This design was run with modified .lib files in place of the original ASAP7 PDK's. Gate delays, capacitances and power were changed (see the excerpt below), so these are not the results of the original ASAP7. The PDK's .lef, .gds and wire RC files are unchanged.

--- src/rtl/seg_pkg.sv ---
// Shared types and constants for the seven-segment scan controller.
package seg_pkg;

   typedef enum logic [1:0] {
      ST_IDLE  = 2'd0,
      ST_BLANK = 2'd1,
      ST_ON    = 2'd2
   } seg_state_e;

   localparam logic [3:0] DIG_A = 4'h1;
   localparam logic [3:0] DIG_B = 4'h2;
   localparam logic [3:0] DIG_C = 4'h4;
   localparam logic [3:0] DIG_D = 4'h8;

   localparam logic [3:0] SEG_BLANK_CODE = 4'hF;
   localparam logic [3:0] AN_OFF         = 4'hF;

   function automatic int max_int(input int a, input int b);
      return (a > b) ? a : b;
   endfunction

endpackage

--- src/rtl/seg_next_digit.sv ---
// Picks the next enabled digit above the current one (wrapping 8 -> 1); an all-zero
// select searches from digit 0, so the same block serves the idle-to-scan start.
module seg_next_digit
   import seg_pkg::*;
(
   input  logic [3:0] select,
   input  logic [3:0] digit_mask,
   output logic [3:0] next_select,
   output logic       wrap
);

   logic [1:0] cur_idx;
   logic [1:0] idx;
   logic       found;

   always_comb begin
      cur_idx = 2'd3;
      for (int i = 0; i < 4; i++) begin
         if (select[i]) cur_idx = 2'(i);
      end
      next_select = '0;
      found       = 1'b0;
      idx         = '0;
      for (int k = 1; k <= 4; k++) begin
         idx = cur_idx + k[1:0];
         if (!found && digit_mask[idx]) begin
            found       = 1'b1;
            next_select = DIG_A << idx;
         end
      end
      // Same digit counts as a wrap: a single-digit scan completes a frame every slot.
      wrap = (next_select <= select);
   end

endmodule

--- src/rtl/seg_scan_controller.sv ---
// Four-digit multiplexed display scanner: blank interval then on interval per digit slot.
// Optional duty control via brightness is built when SEG_PWM_EN is defined.
//
//   state    | meaning
//   ST_IDLE  | display off, waiting for run with a non-zero mask
//   ST_BLANK | new digit selected, mux and anodes off
//   ST_ON    | mux enabled, anode follows one cycle later
module seg_scan_controller
   import seg_pkg::*;
#(
   parameter int BLANK_CYCLES = 16,
   parameter int ON_CYCLES    = 4096
)
(
   input  logic       clk,
   input  logic       rst_n,
   input  logic       run,
   input  logic [3:0] digit_mask,
`ifdef SEG_PWM_EN
   input  logic [3:0] brightness,
`endif
   output logic [3:0] select,
   output logic       mux_enable,
   output logic [3:0] an_n,
   output logic       frame_tick
);

   localparam int CNT_W = $clog2(max_int(BLANK_CYCLES, ON_CYCLES) + 1);
   localparam logic [CNT_W-1:0] BLANK_LOAD = CNT_W'(BLANK_CYCLES - 1);
   localparam logic [CNT_W-1:0] ON_LOAD    = CNT_W'(ON_CYCLES - 1);

   seg_state_e       state_q, state_d;
   logic [CNT_W-1:0] cnt_q, cnt_d;
   logic [3:0]       select_q, select_d;
   logic             mux_en_q, mux_en_d;
   logic [3:0]       an_n_q, an_n_d;
   logic             frame_tick_q, frame_tick_d;
   logic [3:0]       nxt_sel;
   logic             nxt_wrap;
`ifdef SEG_PWM_EN
   logic [3:0]       bright_q, bright_d;
   int               pwm_limit;
`endif

   seg_next_digit u_next (
      .select      (select_q),
      .digit_mask  (digit_mask),
      .next_select (nxt_sel),
      .wrap        (nxt_wrap)
   );

   always_comb begin
      state_d      = state_q;
      cnt_d        = cnt_q;
      select_d     = select_q;
      mux_en_d     = mux_en_q;
      frame_tick_d = 1'b0;
      // Anode tracks the mux one cycle late, matching the mux output register.
      an_n_d       = mux_en_q ? ~select_q : AN_OFF;
`ifdef SEG_PWM_EN
      bright_d     = bright_q;
      pwm_limit    = (int'(bright_q) + 1) * (ON_CYCLES / 16);
`endif
      if (!run || digit_mask == 4'h0) begin
         state_d  = ST_IDLE;
         cnt_d    = '0;
         select_d = '0;
         mux_en_d = 1'b0;
      end else begin
         case (state_q)
            ST_IDLE: begin
               select_d = nxt_sel;
               cnt_d    = BLANK_LOAD;
               state_d  = ST_BLANK;
            end
            ST_BLANK: begin
               if (cnt_q == '0) begin
                  state_d  = ST_ON;
                  cnt_d    = ON_LOAD;
                  mux_en_d = 1'b1;
`ifdef SEG_PWM_EN
                  bright_d = brightness;
`endif
               end else begin
                  cnt_d = cnt_q - 1'b1;
               end
            end
            ST_ON: begin
               if (cnt_q == '0) begin
                  select_d     = nxt_sel;
                  frame_tick_d = nxt_wrap;
                  cnt_d        = BLANK_LOAD;
                  mux_en_d     = 1'b0;
                  state_d      = ST_BLANK;
               end else begin
                  cnt_d = cnt_q - 1'b1;
`ifdef SEG_PWM_EN
                  // Next cycle's elapsed count is ON_CYCLES - cnt_q; stay lit while below the limit.
                  mux_en_d = int'(cnt_q) > (ON_CYCLES - pwm_limit);
`else
                  mux_en_d = 1'b1;
`endif
               end
            end
            default: begin
               state_d  = ST_IDLE;
               select_d = '0;
               mux_en_d = 1'b0;
            end
         endcase
      end
   end

   always_ff @(posedge clk or negedge rst_n) begin
      if (!rst_n) begin
         state_q      <= ST_IDLE;
         cnt_q        <= '0;
         select_q     <= '0;
         mux_en_q     <= 1'b0;
         an_n_q       <= AN_OFF;
         frame_tick_q <= 1'b0;
`ifdef SEG_PWM_EN
         bright_q     <= 4'hF;
`endif
      end else begin
         state_q      <= state_d;
         cnt_q        <= cnt_d;
         select_q     <= select_d;
         mux_en_q     <= mux_en_d;
         an_n_q       <= an_n_d;
         frame_tick_q <= frame_tick_d;
`ifdef SEG_PWM_EN
         bright_q     <= bright_d;
`endif
      end
   end

   assign select     = select_q;
   assign mux_enable = mux_en_q;
   assign an_n       = an_n_q;
   assign frame_tick = frame_tick_q;

endmodule
--- config.mk ---
export PLATFORM = asap7
export DESIGN_NAME = seg_scan_controller
export DESIGN_NICKNAME = d
export VERILOG_FILES = /design/src/rtl/seg_pkg.sv /design/src/rtl/seg_next_digit.sv /design/src/rtl/seg_scan_controller.sv
export SDC_FILE = /design/constraint.sdc
export NUM_CORES = 1
export LEC_CHECK = 0
export BC_NLDM_LIB_FILES = /design/modified/asap7sc7p5t_AO_RVT_FF_nldm_211120.lib /design/modified/asap7sc7p5t_INVBUF_RVT_FF_nldm_220122.lib /design/modified/asap7sc7p5t_OA_RVT_FF_nldm_211120.lib /design/modified/asap7sc7p5t_SIMPLE_RVT_FF_nldm_211120.lib /design/modified/asap7sc7p5t_SEQ_RVT_FF_nldm_220123.lib
export BUFFER_PORTS_ARGS = -buffer_cell BUFx2_ASAP7_75t_R
export CORE_MARGIN = 1
export CORE_UTILIZATION = 55
export CORNER = BC
export DETAILED_ROUTE_END_ITERATION = 8
export PLACE_DENSITY = 0.75
export SYNTH_ARGS = -nofsm -noshare
export SYNTH_HDL_FRONTEND = slang
export SYNTH_HIERARCHICAL = 1
export SYNTH_MINIMUM_KEEP_SIZE = 0
export SYNTH_SLANG_ARGS = --single-unit
export TNS_END_PERCENT = 50
--- constraint.sdc ---
# times in ps, capacitances in fF
create_clock -name clk -period 390 [get_ports clk]
set_clock_uncertainty 20 [all_clocks]
set_input_delay 78 -clock clk [delete_from_list [all_inputs] [get_ports clk]]
set_output_delay 78 -clock clk [all_outputs]
set_load 2 [all_outputs]
--- asap7_excerpts/config.mk ---
# Excerpt of asap7/config.mk
# The design's config.mk overrides what is set with ?=.
export DONT_USE_CELLS          = *x1p*_ASAP7* *xp*_ASAP7*
export DONT_USE_CELLS          += SDF* ICG*
export MIN_ROUTING_LAYER       ?= M2
export MIN_CLK_ROUTING_LAYER   ?= M4
export MAX_ROUTING_LAYER       ?= M7
--- asap7_excerpts/tech.lef ---
# Excerpt of asap7/lef/asap7_tech_1x_201209.lef
LAYER M1
  TYPE ROUTING ;
  DIRECTION VERTICAL ;
  PITCH 0.036 ;
  WIDTH 0.018 ;
END M1
LAYER M2
  TYPE ROUTING ;
  DIRECTION HORIZONTAL ;
  WIDTH 0.018 ;
  PITCH 0.045 0.036 ;
END M2
LAYER M3
  TYPE ROUTING ;
  DIRECTION VERTICAL ;
  PITCH 0.036 ;
  WIDTH 0.018 ;
END M3
LAYER M4
  TYPE ROUTING ;
  DIRECTION HORIZONTAL ;
  PITCH 0.048 ;
  WIDTH 0.024 ;
END M4
LAYER M5
  TYPE ROUTING ;
  DIRECTION VERTICAL ;
  PITCH 0.048 ;
  WIDTH 0.024 ;
END M5
LAYER M6
  TYPE ROUTING ;
  DIRECTION HORIZONTAL ;
  PITCH 0.064 ;
  WIDTH 0.032 ;
END M6
LAYER M7
  TYPE ROUTING ;
  DIRECTION VERTICAL ;
  PITCH 0.064 ;
  WIDTH 0.032 ;
  TYPE ROUTING ;
  DIRECTION VERTICAL ;
END M7
# Excerpt of asap7/lef/asap7sc7p5t_28_R_1x_220121a.lef
SITE asap7sc7p5t
  CLASS CORE ;
  SIZE 0.054 BY 0.270 ;
END asap7sc7p5t
--- asap7_excerpts/setRC.tcl ---
# Excerpt of asap7/setRC.tcl
# kohm/um and fF/um, for estimates until the routed wires are extracted.
set_layer_rc -layer M2 -resistance 4.62311E-02 -capacitance 1.84542E-01
set_layer_rc -layer M3 -resistance 3.63251E-02 -capacitance 1.53955E-01
set_layer_rc -layer M4 -resistance 2.03083E-02 -capacitance 1.89434E-01
set_layer_rc -layer M5 -resistance 1.93005E-02 -capacitance 1.71593E-01
set_layer_rc -layer M6 -resistance 1.18619E-02 -capacitance 1.76146E-01
set_layer_rc -layer M7 -resistance 1.25311E-02 -capacitance 1.47030E-01
set_wire_rc -signal -resistance 3.23151E-02 -capacitance 1.73323E-01
set_wire_rc -clock -resistance 5.13971E-02 -capacitance 1.44549E-01
--- asap7_excerpts/modified/cells.lib ---
/* modified .lib: these are not the original PDK's values */
/* Excerpt of the modified library that the flow read. Cells: for some kinds of gate, the type with
   the most total area after synthesis. Some cells of the worst setup path after layout are
   included. Delay tables are given for some arcs of that path, cut to the rows and columns near its
   slews and loads. Where several tables fit an arc's edges, the slowest sets its delay; tables that
   set no delay on this path are left out. The other tables are samples, cut to their first index
   points. Units and nominal conditions, the same in each file, are given once. Everything else is
   left out. */
/* /design/modified/asap7sc7p5t_AO_RVT_FF_nldm_211120.lib (modified) */
library (asap7sc7p5t_AO_RVT_FF_nldm_211120) {
  delay_model : table_lookup;
  capacitive_load_unit (1,ff);
  leakage_power_unit : "1pW";
  time_unit : "1ps";
  voltage_unit : "1V";
  nom_voltage : 0.77;
  lu_table_template (delay_template_7x7_x1) {
    variable_1 : input_net_transition;
    variable_2 : total_output_net_capacitance;
  }
  power_lut_template (power_template_7x7_x1) {
    variable_1 : input_transition_time;
    variable_2 : total_output_net_capacitance;
  }
  cell (AO21x1_ASAP7_75t_R) {
    area : 0.08748;
    leakage_power () {
      value : 58.2307;
    }
    pin (Y) {
      direction : output;
      function : "(A1 * A2) + (B)";
      internal_power () {
        related_pin : "B";
        when : "(!A1 * !A2)";
        rise_power (power_template_7x7_x1) {
          index_1 ("5, 10");
          index_2 ("0.72, 1.44");
          values ( \
            "0.14823, 0.155203", \
            "0.141113, 0.146851" \
          );
        }
      }
    }
    pin (A1) {
      direction : input;
      capacitance : 0.837011;
    }
    pin (A2) {
      direction : input;
      capacitance : 0.856134;
    }
    pin (B) {
      direction : input;
      capacitance : 0.856525;
    }
  }
  cell (AOI22x1_ASAP7_75t_R) {
    area : 0.1458;
    pin (Y) {
      direction : output;
      function : "(!A1 * !B1) + (!A1 * !B2) + (!A2 * !B1) + (!A2 * !B2)";
      timing () {
        related_pin : "A2";
        timing_sense : negative_unate;
        timing_type : combinational;
        when : "(A1 * !B1 * B2)";
        cell_rise (delay_template_7x7_x1) {
          index_1 ("5, 10, 20, 40");
          index_2 ("2.88, 5.76");
          values ( \
            "11.1125, 16.9471", \
            "12.2297, 18.1191", \
            "14.7118, 20.527", \
            "18.9214, 25.5921" \
          );
        }
      }
    }
    pin (A1) {
      direction : input;
      capacitance : 1.61853;
    }
    pin (A2) {
      direction : input;
      capacitance : 1.8022;
    }
    pin (B1) {
      direction : input;
      capacitance : 1.48931;
    }
    pin (B2) {
      direction : input;
      capacitance : 1.68556;
    }
  }
}
/* /design/modified/asap7sc7p5t_INVBUF_RVT_FF_nldm_220122.lib (modified) */
library (asap7sc7p5t_INVBUF_RVT_FF_nldm_211120) {
  lu_table_template (delay_template_7x7_x1) {
    variable_1 : input_net_transition;
    variable_2 : total_output_net_capacitance;
  }
  cell (BUFx6f_ASAP7_75t_R) {
    area : 0.1458;
    leakage_power () {
      value : 140.902;
    }
    pin (Y) {
      direction : output;
      function : "A";
      timing () {
        related_pin : "A";
        timing_sense : positive_unate;
        timing_type : combinational;
        cell_rise (delay_template_7x7_x1) {
          index_1 ("5, 10, 20");
          index_2 ("2.88, 5.76, 11.52");
          values ( \
            "6.81956, 7.85576, 9.64764", \
            "7.78067, 8.81163, 10.588", \
            "9.32714, 10.3701, 12.1541" \
          );
        }
      }
    }
    pin (A) {
      direction : input;
      capacitance : 1.53313;
    }
  }
  cell (INVx1_ASAP7_75t_R) {
    area : 0.04374;
    leakage_power () {
      value : 29.0284;
    }
    pin (Y) {
      direction : output;
      function : "!A";
      timing () {
        related_pin : "A";
        timing_sense : negative_unate;
        timing_type : combinational;
        cell_rise (delay_template_7x7_x1) {
          index_1 ("10, 20, 40");
          index_2 ("11.52, 23.04");
          values ( \
            "22.5725, 41.844", \
            "24.7755, 44.002", \
            "29.3636, 48.6671" \
          );
        }
      }
    }
    pin (A) {
      direction : input;
      capacitance : 0.847808;
    }
  }
}
/* /design/modified/asap7sc7p5t_OA_RVT_FF_nldm_211120.lib (modified) */
library (asap7sc7p5t_OA_RVT_FF_nldm_211120) {
  lu_table_template (delay_template_7x7_x1) {
    variable_1 : input_net_transition;
    variable_2 : total_output_net_capacitance;
  }
  power_lut_template (power_template_7x7_x1) {
    variable_1 : input_transition_time;
    variable_2 : total_output_net_capacitance;
  }
  cell (OA21x2_ASAP7_75t_R) {
    area : 0.10206;
    leakage_power () {
      value : 63.9322;
    }
    pin (Y) {
      direction : output;
      function : "(A1 * B) + (A2 * B)";
      internal_power () {
        related_pin : "B";
        when : "(!A1 * A2)";
        rise_power (power_template_7x7_x1) {
          index_1 ("5, 10");
          index_2 ("1.44, 2.88");
          values ( \
            "0.291852, 0.305358", \
            "0.283921, 0.296531" \
          );
        }
      }
    }
    pin (A1) {
      direction : input;
      capacitance : 0.890434;
    }
    pin (A2) {
      direction : input;
      capacitance : 0.933826;
    }
    pin (B) {
      direction : input;
      capacitance : 0.916302;
    }
  }
  cell (OA22x2_ASAP7_75t_R) {
    area : 0.1458;
    pin (Y) {
      direction : output;
      function : "(A1 * B1) + (A1 * B2) + (A2 * B1) + (A2 * B2)";
      timing () {
        related_pin : "A2";
        timing_sense : positive_unate;
        timing_type : combinational;
        when : "(!A1 * B1 * !B2)";
        cell_fall (delay_template_7x7_x1) {
          index_1 ("20, 40");
          index_2 ("1.44, 2.88");
          values ( \
            "14.4921, 16.2035", \
            "17.7554, 19.5345" \
          );
        }
      }
    }
    pin (A1) {
      direction : input;
      capacitance : 0.879572;
    }
    pin (A2) {
      direction : input;
      capacitance : 0.935411;
    }
    pin (B1) {
      direction : input;
      capacitance : 0.811012;
    }
    pin (B2) {
      direction : input;
      capacitance : 0.890217;
    }
  }
}
/* /design/modified/asap7sc7p5t_SIMPLE_RVT_FF_nldm_211120.lib (modified) */
library (asap7sc7p5t_SIMPLE_RVT_FF_nldm_250407) {
  lu_table_template (delay_template_7x7) {
    variable_1 : input_net_transition;
    variable_2 : total_output_net_capacitance;
  }
  cell (AND3x1_ASAP7_75t_R) {
    area : 0.08748;
    cell_leakage_power : 34.1756;
    leakage_power () {
      value : 34.1756;
    }
    pin (Y) {
      direction : output;
      function : "(A * B * C)";
    }
    pin (A) {
      direction : input;
      capacitance : 0.97345;
    }
    pin (B) {
      direction : input;
      capacitance : 0.912546;
    }
    pin (C) {
      direction : input;
      capacitance : 0.961671;
    }
  }
  cell (AND4x1_ASAP7_75t_R) {
    area : 0.10206;
    pin (Y) {
      direction : output;
      function : "(A * B * C * D)";
      timing () {
        related_pin : "B";
        timing_sense : positive_unate;
        timing_type : combinational;
        cell_rise (delay_template_7x7) {
          index_1 ("10, 20");
          index_2 ("0.72, 1.44, 2.88");
          values ( \
            "12.3239, 13.9977, 16.8002", \
            "13.4657, 15.136, 17.9387" \
          );
        }
      }
    }
    pin (A) {
      direction : input;
      capacitance : 0.979809;
    }
    pin (B) {
      direction : input;
      capacitance : 0.91465;
    }
    pin (C) {
      direction : input;
      capacitance : 0.912045;
    }
    pin (D) {
      direction : input;
      capacitance : 0.938783;
    }
  }
  cell (NAND2x1_ASAP7_75t_R) {
    area : 0.08748;
    cell_leakage_power : 68.6414;
    leakage_power () {
      value : 68.6414;
    }
    pin (Y) {
      direction : output;
      function : "(!A) + (!B)";
      timing () {
        related_pin : "A";
        timing_sense : negative_unate;
        timing_type : combinational;
        cell_rise (delay_template_7x7) {
          index_1 ("5, 10, 20");
          index_2 ("0.72, 1.44");
          values ( \
            "4.49787, 5.65918", \
            "5.44851, 6.61676", \
            "7.13069, 8.52072" \
          );
        }
      }
    }
    pin (A) {
      direction : input;
      capacitance : 1.41346;
    }
    pin (B) {
      direction : input;
      capacitance : 1.41552;
    }
  }
  cell (NOR2x1_ASAP7_75t_R) {
    area : 0.08748;
    cell_leakage_power : 29.3587;
    leakage_power () {
      value : 29.3587;
    }
    pin (Y) {
      direction : output;
      function : "(!A * !B)";
    }
    pin (A) {
      direction : input;
      capacitance : 1.44896;
    }
    pin (B) {
      direction : input;
      capacitance : 1.46857;
    }
  }
  cell (NOR2x2_ASAP7_75t_R) {
    area : 0.1458;
    pin (Y) {
      direction : output;
      function : "(!A * !B)";
      timing () {
        related_pin : "B";
        timing_sense : negative_unate;
        timing_type : combinational;
        cell_fall (delay_template_7x7) {
          index_1 ("40, 80");
          index_2 ("5.76, 11.52");
          values ( \
            "16.3076, 23.2661", \
            "21.0786, 30.26" \
          );
        }
      }
    }
    pin (A) {
      direction : input;
      capacitance : 2.80405;
    }
    pin (B) {
      direction : input;
      capacitance : 2.96135;
    }
  }
  cell (OR3x1_ASAP7_75t_R) {
    area : 0.08748;
    cell_leakage_power : 61.8857;
    leakage_power () {
      value : 61.8857;
    }
    pin (Y) {
      direction : output;
      function : "(A) + (B) + (C)";
      timing () {
        related_pin : "A";
        timing_sense : positive_unate;
        timing_type : combinational;
        cell_rise (delay_template_7x7) {
          index_1 ("5, 10, 20");
          index_2 ("0.72, 1.44");
          values ( \
            "7.28944, 8.80825", \
            "8.31631, 9.83704", \
            "9.71893, 11.2616" \
          );
        }
      }
    }
    pin (A) {
      direction : input;
      capacitance : 0.732138;
    }
    pin (B) {
      direction : input;
      capacitance : 0.686769;
    }
    pin (C) {
      direction : input;
      capacitance : 0.72382;
    }
  }
  cell (TIEHIx1_ASAP7_75t_R) {
    area : 0.04374;
    cell_leakage_power : 0.527556;
    leakage_power () {
      value : 0.527556;
    }
    pin (H) {
      direction : output;
      function : "1";
    }
  }
  cell (XNOR2x2_ASAP7_75t_R) {
    area : 0.16038;
    cell_leakage_power : 138.929;
    leakage_power () {
      value : 138.929;
    }
    pin (Y) {
      direction : output;
      function : "(A * B) + (!A * !B)";
      timing () {
        related_pin : "A";
        timing_sense : non_unate;
        timing_type : combinational;
        cell_rise (delay_template_7x7) {
          index_1 ("5, 10");
          index_2 ("1.44, 2.88");
          values ( \
            "12.4412, 13.8016", \
            "13.1344, 14.4981" \
          );
        }
      }
    }
    pin (A) {
      direction : input;
      capacitance : 1.49349;
    }
    pin (B) {
      direction : input;
      capacitance : 1.39979;
    }
  }
}
/* /design/modified/asap7sc7p5t_SEQ_RVT_FF_nldm_220123.lib (modified) */
library (asap7sc7p5t_SEQ_RVT_FF_nldm_220123) {
  lu_table_template (delay_template_7x7) {
    variable_1 : input_net_transition;
    variable_2 : total_output_net_capacitance;
  }
  power_lut_template (passive_power_template_7x1) {
    variable_1 : input_transition_time;
  }
  cell (DFFASRHQNx1_ASAP7_75t_R) {
    area : 0.37908;
    leakage_power () {
      value : 163.977;
    }
    pin (QN) {
      direction : output;
      function : "IQN";
      timing () {
        related_pin : "CLK";
        timing_sense : non_unate;
        timing_type : rising_edge;
        cell_fall (delay_template_7x7) {
          index_1 ("20, 40");
          index_2 ("1.44, 2.88");
          values ( \
            "28.2076, 32.1924", \
            "30.82, 34.7991" \
          );
        }
      }
    }
    pin (CLK) {
      direction : input;
      capacitance : 0.588688;
      internal_power () {
        when : "(!D * !RESETN * !SETN * !QN)";
        rise_power (passive_power_template_7x1) {
          index_1 ("5, 10, 20");
          values ( \
            "0.277635, 0.273618, 0.269727" \
          );
        }
      }
    }
    pin (D) {
      direction : input;
      capacitance : 0.729412;
    }
    pin (RESETN) {
      direction : input;
      capacitance : 0.939404;
    }
    pin (SETN) {
      direction : input;
      capacitance : 1.36242;
    }
    ff (IQN,IQNN) {
      clear : "!SETN";
      clocked_on : "CLK";
      next_state : "!D";
      preset : "!RESETN";
    }
  }
}
Results with the modified .lib:
Use of the excerpt's cells after synthesis --
Instances and area:
- DFFASRHQNx1 | count 25, total area 9.477 µm²
- AO21x1 | count 22, total area 1.925 µm²
- OA21x2 | count 16, total area 1.633 µm²
- AND3x1 | count 14, total area 1.225 µm²
- INVx1 | count 28, total area 1.225 µm²
- AND4x1 | count 8, total area 0.816 µm²
- BUFx6f | count 5, total area 0.729 µm²
- NAND2x1 | count 8, total area 0.700 µm²
- OR3x1 | count 6, total area 0.525 µm²
- XNOR2x2 | count 3, total area 0.481 µm²
- AOI22x1 | count 3, total area 0.437 µm²
- OA22x2 | count 2, total area 0.292 µm²
- NOR2x1 | count 3, total area 0.262 µm²
- NOR2x2 | count 1, total area 0.146 µm²
- TIEHIx1 | count 1, total area 0.044 µm²
- other types (23) | count 71, total area 7.961 µm²
- total | count 216, total area 27.877 µm²

Slew, load and delay along the final worst setup path --
With extracted wires. A load is pins plus wire; the timer also models wire resistance, so a delay can differ from the table's value at that load.
Launch: path type reg2reg, launch clock arrival 23.6 ps
Arc by arc:
- DFFASRHQNx1 | pins CLK -> QN, transitions rise -> fall, wire delay to the input 0.0 ps, input slew 22.6 ps, fanout 2, output load 1.54 fF, cell delay 28.8 ps
- INVx1 | pins A -> Y, transitions fall -> rise, wire delay to the input 0.0 ps, input slew 12.4 ps, fanout 12, output load 14.28 fF, cell delay 25.9 ps
- NOR2x2 | pins B -> Y, transitions rise -> fall, wire delay to the input 3.0 ps, input slew 60.1 ps, fanout 6, output load 6.29 fF, cell delay 19.1 ps
- AO21x2 | pins A2 -> Y, transitions fall -> fall, wire delay to the input 0.6 ps, input slew 24.5 ps, fanout 4, output load 5.18 fF, cell delay 21.8 ps
- AOI22x1 | pins A2 -> Y, transitions fall -> rise, wire delay to the input 0.5 ps, input slew 15.0 ps, fanout 4, output load 4.21 fF, cell delay 16.1 ps
- AOI221x1 | pins A2 -> Y, transitions rise -> fall, wire delay to the input 0.2 ps, input slew 25.3 ps, fanout 4, output load 4.89 fF, cell delay 26.4 ps
- AO32x1 | pins B1 -> Y, transitions fall -> fall, wire delay to the input 0.1 ps, input slew 44.3 ps, fanout 1, output load 0.98 fF, cell delay 25.4 ps
- AO221x1 | pins C -> Y, transitions fall -> fall, wire delay to the input 0.1 ps, input slew 8.2 ps, fanout 3, output load 4.10 fF, cell delay 24.8 ps
- OA22x2 | pins A2 -> Y, transitions fall -> fall, wire delay to the input 0.4 ps, input slew 20.8 ps, fanout 1, output load 1.53 fF, cell delay 14.7 ps
- AOI22x1 | pins B1 -> Y, transitions fall -> rise, wire delay to the input 0.1 ps, input slew 6.0 ps, fanout 1, output load 0.99 fF, cell delay 8.1 ps
- AND4x1 | pins B -> Y, transitions rise -> rise, wire delay to the input 0.1 ps, input slew 14.5 ps, fanout 1, output load 0.86 fF, cell delay 13.1 ps
End of the path: data arrival time 253.0 ps, required time 386.2 ps, setup slack 133.2 ps

Results with the modified .lib:
==> impl_table.tex <==
\begin{tabular}{lr}
\hline
Metric & Value \\
\hline
\multicolumn{2}{l}{\textbf{GRT}} \\
Global routing M4 resource utilization & 1.75\% \\
M2 Resource Use GR & 16.3\% \\
Via count of the first global-routing pass & 1,833 \\
GRT Overall Usage & under 10\% \\
Final global-route overflow total & 0 \\
Wire length of the first global-routing pass & 775 um \\
Maximum number of pins on one net before global-route repair & 26 \\
Global route hottest layer & M2 \\
M3 track utilization from global routing & $\sim$15\% \\
\multicolumn{2}{l}{\textbf{Finish}} \\
Share of final-layout standard cells stronger than drive strength 1 & 29.8\% \\
Final core utilization & between 60\% and 70\% \\
Area growth from synthesis to layout & 9.00\% \\
Count of antenna diodes in the layout & 0 \\
Final-stage net count & around 250 \\
Final Non-Filler Cells & 297 \\
Design area & 30.4 sq um \\
\multicolumn{2}{l}{\textbf{Worst setup path}} \\
Critical Path Sink Type & flop \\
Sort of element at the start of the critical path & flop \\
Critical Path Fanout Max & 12 \\
Max stage delay cell, worst path & DFFASRHQNx1\_ASAP7\_75t\_R \\
Crit-path max cell delay & a little under 30 ps \\
Data arrival at the endpoint of the critical path & 253 ps \\
Most common cell type on the critical path & AOI22x1\_ASAP7\_75t\_R \\
Setup Crit Path Kind & flop to flop \\
Required time of the critical path & about 390 ps \\
Ordered cell list for the critical path & INVx1 -> NOR2x2 -> AO21x2 -> AOI22x1 -> AOI221x1 -> AO32x1 -> AO221x1 -> OA22x2 -> AOI22x1 -> AND4x1 \\
\multicolumn{2}{l}{\textbf{Logic synthesis}} \\
Post-Synthesis Cell Area & 27.9 sq um \\
Post-synth top area cell & DFFASRHQNx1\_ASAP7\_75t\_R \\
Synthesized area per cell & 0.129 sq um \\
Ys async rst share & 100\% \\
Cell variety after synth & 38 \\
Top area cells in the synthesized netlist & DFFASRHQNx1\_ASAP7\_75t\_R (34\%), AO21x1\_ASAP7\_75t\_R (6.9\%), OA21x2\_ASAP7\_75t\_R (5.9\%) \\
Sequential-to-total area share from yosys stat & 34.0\% \\
Portion of synthesized cell area occupied by the leading cell type & 34.0\% \\
Cell count after synthesis & 216 \\
Total of flip-flops plus latches after synthesis & 25 \\
Flip-flop cell with the highest count after synthesis & DFFASRHQNx1\_ASAP7\_75t\_R \\
Number of warning messages in the yosys log & 33 \\
\multicolumn{2}{l}{\textbf{STA}} \\
Count of endpoints failing hold in the final timing report & 0 \\
Total negative setup slack & 0 ps \\
Max Fclk & around 3900 MHz \\
Smallest hold slack & 8.90 ps \\
Final number of max-transition violations & 0 \\
Min cycle time layout & 257 ps \\
Headroom to the max-slew limit & 76.8\% \\
Final clock period utilization by the worst path & 65.8\% \\
Unrepaired setup endpoints after global routing & false \\
Final Setup Violations & 0 \\
Measured slew at the worst slew-check pin & 74.2 ps \\
\multicolumn{2}{l}{\textbf{Drt}} \\
Post-Route WL & 465 um \\
Average detailed-routed wire length per instance & 1.57 um \\
Routed wire length on M3 & 234 um \\
Via density per instance & 7.01 \\
M2 wire length & 171 um \\
Drt first-iter violations & 57 \\
M4 wire length & 49 um \\
Router iterations before antenna repair & 4 \\
Count of antenna-violating nets left after detailed routing & 0 \\
Post-detailed-route DRC marker count & 0 \\
Via count & 2,081 \\
\multicolumn{2}{l}{\textbf{Pwr}} \\
Clock group share of total power & 9.5\% \\
Logic pwr share & 71.3\% \\
Areal power density over the cells & 16,900 nW/um\^{}2 \\
Worst ir drop on vdd & 3.23 mV \\
Design internal power & about 0.25 mW \\
Leakage power of the design & 11.4 nW \\
Relative contribution of sequential cells to total power & between 10\% and 20\% \\
Switching fraction of total power & a little over half \\
Reported net switching power & 0.267 mW \\
\multicolumn{2}{l}{\textbf{Floorplanning}} \\
Chip width & 9.12 um \\
Number of ports placed on the die boundary & 17 \\
Die Area & approximately 83 sq um \\
Chip Height & roughly 9.1 um \\
Row Count & 26 \\
Core Region & 49.7 sq um \\
Effective utilization at floorplan & 56.1\% \\
\multicolumn{2}{l}{\textbf{Clock network}} \\
Resized Gates After CTS & 0 \\
CTS Sinks & 25 \\
Clock latency on the worst-skew pair & 24 ps \\
Post-CTS setup-driven buffer insertion count & 0 \\
Inserted Clock Buffers & 3 \\
Clock root cell & BUFx2\_ASAP7\_75t\_R \\
CTS tree & built \\
CTS Hold Bufs & 0 \\
Clock Pin Slew Worst Setup and Hold Paths & 23 ps \\
H-tree depth & 1 \\
CTS max path bufs & 2 \\
\multicolumn{2}{l}{\textbf{Placed design}} \\
Final weighted congestion in routability-driven placement & 0.523 \\
Cell area after placement & around 30 sq um \\
Detailed placer's ending HPWL & 356 um \\
Number of instances in the placed design & 293 \\
Count of buffers from port buffering & 16 \\
\multicolumn{2}{l}{\textbf{Run}} \\
Number of violations of the max-capacitance limit & 0 \\
\multicolumn{2}{l}{\textbf{Hold path}} \\
Worst min-delay path class & flop to flop \\
\multicolumn{2}{l}{\textbf{Run status}} \\
Status & finished clean \\
\hline
\end{tabular}
-- logic make-up (layout without fill, tap and decap cells) --
family	count (synthesis)	after routing	share of synthesized area, %
flops	25	25	34.0
buf+inv	45	50	10.2
xor+xnor	4	4	2.30
compound gates	72	72	29.1
other cells	1	25	0.157
simple gates	69	69	24.2
-- cells in the final DEF, fill, tap and decap left out, types with 3 or more instances in the layout --
cell type,instances
AO32x1_ASAP7_75t_R,6
AND2x2_ASAP7_75t_R,12
AO21x2_ASAP7_75t_R,3
AOI22x1_ASAP7_75t_R,3
AND4x1_ASAP7_75t_R,8
AND3x1_ASAP7_75t_R,14
DFFASRHQNx1_ASAP7_75t_R,25
AOI221x1_ASAP7_75t_R,4
NAND2x1_ASAP7_75t_R,8
NOR2x1_ASAP7_75t_R,3
OR2x2_ASAP7_75t_R,5
OA21x2_ASAP7_75t_R,16
TIEHIx1_ASAP7_75t_R,25
BUFx2_ASAP7_75t_R,19
OR3x1_ASAP7_75t_R,6
OR4x1_ASAP7_75t_R,4
INVx2_ASAP7_75t_R,3
OAI21x1_ASAP7_75t_R,4
OA211x2_ASAP7_75t_R,4
AO21x1_ASAP7_75t_R,22
NAND3x1_ASAP7_75t_R,3
XNOR2x2_ASAP7_75t_R,3
INVx1_ASAP7_75t_R,28
AOI21x1_ASAP7_75t_R,3
-- worst max-delay path: cells and delay by family (launching register included) --
family | cells | cell delay [ps]
AO/OA/AOI/OAI | 7 | 137
AND/OR/NAND/NOR | 2 | 32
flip-flops | 1 | 29
buffers and inverters | 1 | 26
-- power by group through the flow --
stage / registers [mW] / clock network (mW) / logic [mW]
finish: 0.0983 / 0.0489 / 0.365
global route: 0.0999 / 0.0513 / 0.378
CTS: 0.0983 / 0.0496 / 0.364
detailed placement: 0.100 / 0 / 0.364
global placement: 0.100 / 0 / 0.363
floorplan: 0.0878 / 0 / 0.371
-- stage by stage --
step | setup slack [ps] | power (mW)
2_1_floorplan | 136 | 0.459
3_3_place_gp | 129 | 0.463
3_5_place_dp | 127 | 0.464
4_1_cts | 137 | 0.512
5_1_grt | 129 | 0.529
6_report | 133 | 0.513
-- layer usage --
metal | up-vias | share of wire, %
M4 | 8 | 11
M7 | - | 0
M2 | 1149 | 37
M1 | 799 | -
M5 | 0 | 1.9
M3 | 125 | 50
M6 | 0 | 0
-- state kept, by name (all words and copies together) (netlist names) --
signal      flops
an_n            4
select          4
state_q         2
frame_tick      1
cnt_q          13
mux_enable      1
-- cell usage after synthesis, types with 2 or more instances --
master                   count
AND4x1_ASAP7_75t_R           8
OA22x2_ASAP7_75t_R           2
AOI221x1_ASAP7_75t_R         4
AO32x1_ASAP7_75t_R           6
OAI21x1_ASAP7_75t_R          4
NAND2x1_ASAP7_75t_R          8
AND3x1_ASAP7_75t_R          14
AOI22x1_ASAP7_75t_R          3
BUFx6f_ASAP7_75t_R           5
AO21x2_ASAP7_75t_R           3
BUFx2_ASAP7_75t_R            7
OR2x2_ASAP7_75t_R            5
INVx1_ASAP7_75t_R           28
OA211x2_ASAP7_75t_R          4
INVx2_ASAP7_75t_R            2
NOR2x1_ASAP7_75t_R           3
XNOR2x2_ASAP7_75t_R          3
AO21x1_ASAP7_75t_R          22
DFFASRHQNx1_ASAP7_75t_R     25
OA21x2_ASAP7_75t_R          16
AOI21x1_ASAP7_75t_R          3
AND2x2_ASAP7_75t_R          12
AO22x1_ASAP7_75t_R           2
OR4x1_ASAP7_75t_R            4
OR3x1_ASAP7_75t_R            6
NAND3x1_ASAP7_75t_R          3
BUFx3_ASAP7_75t_R            3
-- final cells by class --
| cell class | instances | area [sq um] |
|---|---|---|
| fillers | 286 | 19.3 |
| multi-input cells | 145 | 15.5 |
| flip-flops and latches | 25 | 9.48 |
| well taps | 52 | 1.52 |
| inverters | 30 | 1.34 |
| repair buffers | 16 | 1.17 |
| tie cells | 25 | 1.09 |
| clock buffers | 3 | 0.219 |
| clock inverters | 1 | 0.0583 |
-- final timing paths --
kind                       slack, ps      start  cells past startpoint          to
max reg2reg                      133  select[1]                     10  frame_tick
min in group asynchronous         42      rst_n                      1    cnt_q[9]
max                              133  select[1]                     10  frame_tick
min reg2reg                        9  select[0]                      1     an_n[0]
max in group asynchronous        281      rst_n                      1     an_n[2]
min                                9  select[0]                      1     an_n[0]
Note: power is estimated with default switching activity, not from simulation.
